## src/rtl/reorder_45_if.sv

```systemverilog
// Stream bundle for the 45-point digit-reversed reorder buffer: one input
// stream from the transform core and one natural-order output stream.
interface reorder_45_if #(
  parameter int DW = 16
);
  logic [DW-1:0] in_data;
  logic          in_valid;
  logic          in_sync;
  logic          in_ready;
  logic [DW-1:0] out_data;
  logic          out_valid;
  logic          out_ready;
  logic [5:0]    out_idx;
  logic          out_last;
  logic          sync_err;

  modport slave (
    input  in_data, in_valid, in_sync, out_ready,
    output in_ready, out_data, out_valid, out_idx, out_last, sync_err
  );

  modport master (
    output in_data, in_valid, in_sync, out_ready,
    input  in_ready, out_data, out_valid, out_idx, out_last, sync_err
  );
endinterface

```

## src/rtl/reorder_45.sv

```systemverilog
// Ping-pong reorder buffer: writes (3,3,5) digit-reversed samples to their
// natural address and drains each completed bank in natural order.
module reorder_45 #(
  parameter int DW = 16
) (
  input  logic         clk,
  input  logic         rst,
  reorder_45_if.slave  bus
);

  localparam logic [5:0] last_pos = 6'd44;

  // Natural address of the sample whose digits are (d0,d1,d2): 15*d0 + 5*d1 + d2.
  function automatic logic [5:0] perm_addr(input logic [1:0] d0,
                                           input logic [1:0] d1,
                                           input logic [2:0] d2);
    logic [5:0] a15;
    logic [5:0] a5;
    a15 = {d0, 4'b0000} - {4'b0000, d0};
    a5  = {2'b00, d1, 2'b00} + {4'b0000, d1};
    return a15 + a5 + {3'b000, d2};
  endfunction

  // Stream position of the same digits: d0 + 3*d1 + 9*d2.
  function automatic logic [5:0] stream_pos(input logic [1:0] d0,
                                            input logic [1:0] d1,
                                            input logic [2:0] d2);
    logic [5:0] p3;
    logic [5:0] p9;
    p3 = {3'b000, d1, 1'b0} + {4'b0000, d1};
    p9 = {d2, 3'b000} + {3'b000, d2};
    return {4'b0000, d0} + p3 + p9;
  endfunction

  logic [DW-1:0] mem_r [0:1][0:44];
  logic [1:0]    full_r;
  logic          wr_bank_r;
  logic          rd_bank_r;
  logic [1:0]    d0_r;
  logic [1:0]    d1_r;
  logic [2:0]    d2_r;
  logic [5:0]    rd_cnt_r;
  logic          sync_err_r;

  logic [5:0]    wr_cnt_s;
  logic [5:0]    wr_addr_s;
  logic [5:0]    wr_ptr_s;
  logic          in_ready_s;
  logic          out_valid_s;
  logic          wr_fire_s;
  logic          rd_fire_s;
  logic          wr_done_s;
  logic          rd_done_s;
  logic          resync_s;
  logic [1:0]    d0_nxt_s;
  logic [1:0]    d1_nxt_s;
  logic [2:0]    d2_nxt_s;
  logic [1:0]    full_nxt_s;

  assign wr_cnt_s    = stream_pos(d0_r, d1_r, d2_r);
  assign wr_addr_s   = perm_addr(d0_r, d1_r, d2_r);
  assign in_ready_s  = !full_r[wr_bank_r] && !rst;
  assign out_valid_s = full_r[rd_bank_r] && !rst;
  assign wr_fire_s   = bus.in_valid && in_ready_s;
  assign rd_fire_s   = out_valid_s && bus.out_ready;
  assign wr_done_s   = wr_fire_s && !bus.in_sync && (wr_cnt_s == last_pos);
  assign rd_done_s   = rd_fire_s && (rd_cnt_r == last_pos);
  assign resync_s    = wr_fire_s && bus.in_sync && (wr_cnt_s != 6'd0);
  assign wr_ptr_s    = bus.in_sync ? 6'd0 : wr_addr_s;

  // Next write digits: sync restarts at index 1, frame end clears, else ripple.
  always_comb begin
    d0_nxt_s = d0_r;
    d1_nxt_s = d1_r;
    d2_nxt_s = d2_r;
    if (bus.in_sync) begin
      d0_nxt_s = 2'd1;
      d1_nxt_s = 2'd0;
      d2_nxt_s = 3'd0;
    end else if (wr_cnt_s == last_pos) begin
      d0_nxt_s = 2'd0;
      d1_nxt_s = 2'd0;
      d2_nxt_s = 3'd0;
    end else if (d0_r == 2'd2) begin
      d0_nxt_s = 2'd0;
      if (d1_r == 2'd2) begin
        d1_nxt_s = 2'd0;
        d2_nxt_s = d2_r + 3'd1;
      end else begin
        d1_nxt_s = d1_r + 2'd1;
      end
    end else begin
      d0_nxt_s = d0_r + 2'd1;
    end
  end

  // Bank occupancy: the completing write and read always target different banks.
  always_comb begin
    full_nxt_s = full_r;
    if (wr_done_s) begin
      full_nxt_s[wr_bank_r] = 1'b1;
    end else begin
      full_nxt_s[wr_bank_r] = full_r[wr_bank_r];
    end
    if (rd_done_s) begin
      full_nxt_s[rd_bank_r] = 1'b0;
    end else begin
      full_nxt_s[rd_bank_r] = full_nxt_s[rd_bank_r];
    end
  end

  // Control state: digits, pointers, read counter, occupancy and error pulse.
  always_ff @(posedge clk) begin
    if (rst) begin
      d0_r       <= 2'd0;
      d1_r       <= 2'd0;
      d2_r       <= 3'd0;
      wr_bank_r  <= 1'b0;
      rd_bank_r  <= 1'b0;
      rd_cnt_r   <= 6'd0;
      full_r     <= 2'b00;
      sync_err_r <= 1'b0;
    end else begin
      if (wr_fire_s) begin
        d0_r <= d0_nxt_s;
        d1_r <= d1_nxt_s;
        d2_r <= d2_nxt_s;
      end
      if (wr_done_s) begin
        wr_bank_r <= ~wr_bank_r;
      end
      if (rd_fire_s) begin
        rd_cnt_r <= rd_done_s ? 6'd0 : rd_cnt_r + 6'd1;
      end
      if (rd_done_s) begin
        rd_bank_r <= ~rd_bank_r;
      end
      full_r     <= full_nxt_s;
      sync_err_r <= resync_s;
    end
  end

  // Sample storage is deliberately left unreset; occupancy flags guard it.
  always_ff @(posedge clk) begin
    if (wr_fire_s) begin
      mem_r[wr_bank_r][wr_ptr_s] <= bus.in_data;
    end
  end

  assign bus.in_ready  = in_ready_s;
  assign bus.out_valid = out_valid_s;
  assign bus.out_data  = out_valid_s ? mem_r[rd_bank_r][rd_cnt_r] : {DW{1'b0}};
  assign bus.out_idx   = out_valid_s ? rd_cnt_r : 6'd0;
  assign bus.out_last  = out_valid_s && (rd_cnt_r == last_pos);
  assign bus.sync_err  = sync_err_r;

endmodule
```

## src/flat_wrapper.sv

```systemverilog
// flat-port wrapper written by rule: the top's interface ports become plain ports
module reorder_45_flat 
#(
  parameter int DW = 16
)
  (clk, rst, bus_in_data, bus_in_valid, bus_in_sync, bus_out_ready, bus_in_ready, bus_out_data, bus_out_valid, bus_out_idx, bus_out_last, bus_sync_err);
  reorder_45_if #(.DW(DW)) bus_i ();
  input  logic clk;
  input  logic rst;
  input wire logic [$bits(bus_i.in_data)-1:0] bus_in_data;
  input wire logic [$bits(bus_i.in_valid)-1:0] bus_in_valid;
  input wire logic [$bits(bus_i.in_sync)-1:0] bus_in_sync;
  input wire logic [$bits(bus_i.out_ready)-1:0] bus_out_ready;
  output wire logic [$bits(bus_i.in_ready)-1:0] bus_in_ready;
  output wire logic [$bits(bus_i.out_data)-1:0] bus_out_data;
  output wire logic [$bits(bus_i.out_valid)-1:0] bus_out_valid;
  output wire logic [$bits(bus_i.out_idx)-1:0] bus_out_idx;
  output wire logic [$bits(bus_i.out_last)-1:0] bus_out_last;
  output wire logic [$bits(bus_i.sync_err)-1:0] bus_sync_err;
  assign bus_i.in_data = bus_in_data;
  assign bus_i.in_valid = bus_in_valid;
  assign bus_i.in_sync = bus_in_sync;
  assign bus_i.out_ready = bus_out_ready;
  assign bus_in_ready = bus_i.in_ready;
  assign bus_out_data = bus_i.out_data;
  assign bus_out_valid = bus_i.out_valid;
  assign bus_out_idx = bus_i.out_idx;
  assign bus_out_last = bus_i.out_last;
  assign bus_sync_err = bus_i.sync_err;
  reorder_45 #(.DW(DW)) u_core (.clk(clk), .rst(rst), .bus(bus_i));
endmodule
```

## config.mk

```make
export PLATFORM = asap7
export DESIGN_NAME = reorder_45_flat
export DESIGN_NICKNAME = d
export VERILOG_FILES = /design/src/rtl/reorder_45_if.sv /design/src/rtl/reorder_45.sv /design/src/flat_wrapper.sv
export SDC_FILE = /design/constraint.sdc
export NUM_CORES = 2
export LEC_CHECK = 0
export BUFFER_PORTS_ARGS = -buffer_cell BUFx3_ASAP7_75t_R
export CORE_UTILIZATION = 40
export CORNER = TC
export CTS_BUF_LIST = BUFx4_ASAP7_75t_R BUFx8_ASAP7_75t_R
export CTS_CLUSTER_DIAMETER = 30
export DETAILED_ROUTE_END_ITERATION = 8
export PLACE_DENSITY_LB_ADDON = 0.1
export SETUP_SLACK_MARGIN = 10.0
export SLEW_MARGIN = 25
export SYNTH_ARGS = -nofsm -noshare
export SYNTH_HDL_FRONTEND = slang
export SYNTH_SLANG_ARGS = --single-unit
```

## constraint.sdc

```tcl
# times in ps, capacitances in fF
create_clock -name clk -period 1550 [get_ports clk]
set_input_delay 232.5 -clock clk [delete_from_list [all_inputs] [get_ports clk]]
set_output_delay 232.5 -clock clk [all_outputs]
set_load 5 [all_outputs]
```

==> flow_metrics.py <==
metrics = {
    "global_routing": {
        "grt.busiest_layer": "M2",
        "use_m3": 0.2676,
        "gr-usage-all-layers": 0.1316,
        "grt_pass1_vias": 66280,
        "grt_pass1_wl_mm": 45.07,
        "use_m2": 0.3178,
        "grt_max_degree": 177,
        "grt_util_m4": 0.03459,
        "grt_remaining_overflow": 0,
    },
    "place": {
        "hpwl_mm": 18.65,
        "port_buffers": 46,
        "place_worst_setup_slack_ps": 588.4,
        "place_congestion": 0.5762,
    },
    "hold_path": {
        "hold_path.class": "reg -> reg",
    },
    "outcome": {
        "status": "finished clean",
    },
    "setup_path": {
        "crit_path_cell_trace": "BUFx6f, BUFx24, BUFx24, BUFx3, OA211x2, OR5x1, AND3x1, AO21x1, AO32x1, BUFx3",
        "required_ps": 1318,
        "path_max_fanout": 65,
        "path_class": "reg -> out",
        "crit_path_max_incr_delay_ps": 128,
        "endpoint_kind": "output port",
        "start_kind": "flip-flop",
        "cpMaxStageDelayCell": "DFFHQNx3",
        "path_delay_family": "buffers and inverters",
        "crit_buf_inv": 5,
        "arrival_ps": 882,
    },
    "die": {
        "io_pins": 47,
        "dieHeight_um": 53.19,
        "fp.dieW_um": 53.19,
        "dieArea_um2": 2830,
        "coreArea_um2": 2610,
        "rows": 189,
        "start_util": 0.4017,
    },
    "detailed_routing": {
        "drc": 0,
        "postRouteAntennaNets": 0,
        "drt_pass1_iterations": 7,
        "avgRoutedWirePerCell_um": 3.622,
        "num_vias": 78460,
        "viasPerCell": 8.784,
        "wirelength_mm": 32.36,
        "drtIter0Drc": 2087,
    },
    "logic_synthesis": {
        "async_flop_share": 0,
        "synthXorXnorAreaFrac": 0.002323,
        "synth.cells.most_frequent": "AO21x1, DFFHQNx1, INVx1",
        "ys_types": 42,
        "yosys.area.top_type_share": 0.4058,
        "synth_fa_ha_area_frac": 0.001168,
        "synth_compound_area_frac": 0.3159,
        "syn_inst": 8744,
        "synth_area_um2": 1048,
        "synth_area_per_cell_um2": 0.1199,
        "ys.flop_type": "DFFHQNx1",
        "ys_ff_latch": 1459,
        "synth.area.top_cells": "DFFHQNx1, AO21x1, OA21x2",
        "yosys.area_share.simple": 0.1559,
        "synth_comb_area_leader": "compound AO/OA/AOI/OAI gates",
        "yosysSeqAreaShare": 0.4058,
        "ys_warn_count": 1,
        "yosysTopAreaCell": "DFFHQNx1",
        "yosysMostFrequentCell": "AO21x1",
        "synth_nets": 8771,
    },
    "cells_and_area": {
        "nNetsFinal": 8254,
        "utilization": 0.4113,
        "drive_above_1_share": 0.2787,
        "nFillCells": 13080,
        "areaGrowthSynthToFinish_pct": 2.388,
        "diodes": 0,
    },
    "timing": {
        "finClkSkew_ps": 11.07,
        "setup_viol": 0,
        "rsz0062_at_grt": "false",
        "setup_ws_ps": 435.8,
        "setup_tns_ps": 0,
        "hold_viol": 0,
        "period_share": 0.7188,
        "timing.slew.headroom": 0.2334,
        "drv_slew": 0,
        "worst_slew_pin_slew_ps": 245.3,
        "fmax_ghz": 0.8975,
        "period_needed_ps": 1114,
    },
    "power": {
        "peakVddDrop_uv": 947.7,
        "p_leak_nw": 1121,
        "powerDensity_nw_per_um2": 2760,
    },
    "cts": {
        "cts_post_setup_buffers_inserted": 0,
        "clkTransAtPathRegs_ps": 16,
        "h-tree-depth": 4,
        "clock_latency_ps": 120,
        "root_buffer": "BUFx8",
        "ctsHoldBuffers": 0,
        "cts_tree": "done",
        "cts.sinks": 1459,
        "cts_resized": 0,
        "cts_made_buffers": 186,
        "clock_path_buffers": 3,
    },
    "run": {
        "maxCapViolCount": 0,
    },
}
report_power, final:
part	internal [W]	leakage, nW	switching [W]
clock	0.000582	65.3	0.000430
combinational	0.000299	735	0.000282
sequential	0.00131	321	0.0000571
total	0.00219	1120	0.000769
final cells by class:
| cell class | count | area (um2) | share of cell area |
|---|---|---|---|
| clock buffers | 306 | 47.41 | 0.04417 |
| clock inverters | 18 | 2.785 | 0.002594 |
| inverters | 1341 | 58.79 | 0.05477 |
| multi-input cells | 5065 | 498.2 | 0.4642 |
| flip-flops and latches | 1459 | 425.5 | 0.3964 |
| well taps | 569 | 16.59 | 0.01546 |
| repair buffers | 174 | 24.03 | 0.02239 |
kinds of logic (layout without fill, tap and decap cells):
kind of cell / after synthesis / in the layout
AOI/OAI and AO/OA: 3319 / 3319
buffers and inverters: 2220 / 1839
and+or+nand+nor: 1725 / 1725
DFF: 1459 / 1459
xor gates and xnor gates: 15 / 15
adders and majority gates: 6 / 6
flip-flops by register name (all words and copies together), names as in the netlist, named ones only:
name / cells
u_core.d1_r: 2
u_core.mem_r: 1440
u_core.d2_r: 3
u_core.wr_bank_r: 1
u_core.full_r: 2
u_core.d0_r: 2
u_core.bus.sync_err: 1
u_core.rd_cnt_r: 6
u_core.rd_bank_r: 1
layout by cell type (no fill, tap or decap), types with 16 or more instances in the layout:
cell type     n
AO21x1     1471
DFFHQNx1   1457
INVx1      1335
OA21x2     1030
NAND2x1     740
OA211x2     582
AND4x1      409
BUFx8       222
BUFx3       119
AOI21x1     105
OR3x1       103
AND2x2       98
NOR2x1       94
BUFx4        84
OR5x1        75
OR4x1        68
AO32x1       65
AND3x1       60
NAND2x2      48
BUFx6f       27
AO221x1      25
OR2x2        16
worst paths after layout:
path                                       start                    to  slack (ps)  depth (start not counted)
worst min register to register  u_core.rd_bank_r      u_core.full_r[0]          65                          1
worst max register to register    u_core.d1_r[1]  u_core.mem_r[0][658]         620                         11
worst min-delay path            u_core.rd_bank_r      u_core.full_r[0]          65                          1
worst max-delay path                   flip-flop      bus_out_data[15]         436                         10
metrics by stage:
| stage | hold slack (ps) | total power (W) | std cells | cell area (um2) |
|---|---|---|---|---|
| 6_report | 65.29 | 0.002963 | 8932 | 1073 |
| 5_1_grt | 66.47 | 0.003035 | 8932 | 1073 |
| 4_1_cts | 64.57 | 0.002957 | 8915 | 1066 |
| 3_5_place_dp | 64.75 | 0.001974 | 8591 | 1016 |
| 3_3_place_gp | 64.90 | 0.001972 | 8587 | 1015 |
| 2_1_floorplan | 63.59 | 0.001895 | 8744 | 1048 |
routing by layer:
layer,routed length (um),vias up
M3,15580,4307
M7,0,-
M1,-,28600
M5,681,6
M2,13100,45140
M6,12,0
M4,2984,412
Note: power is estimated with default switching activity, not from simulation.
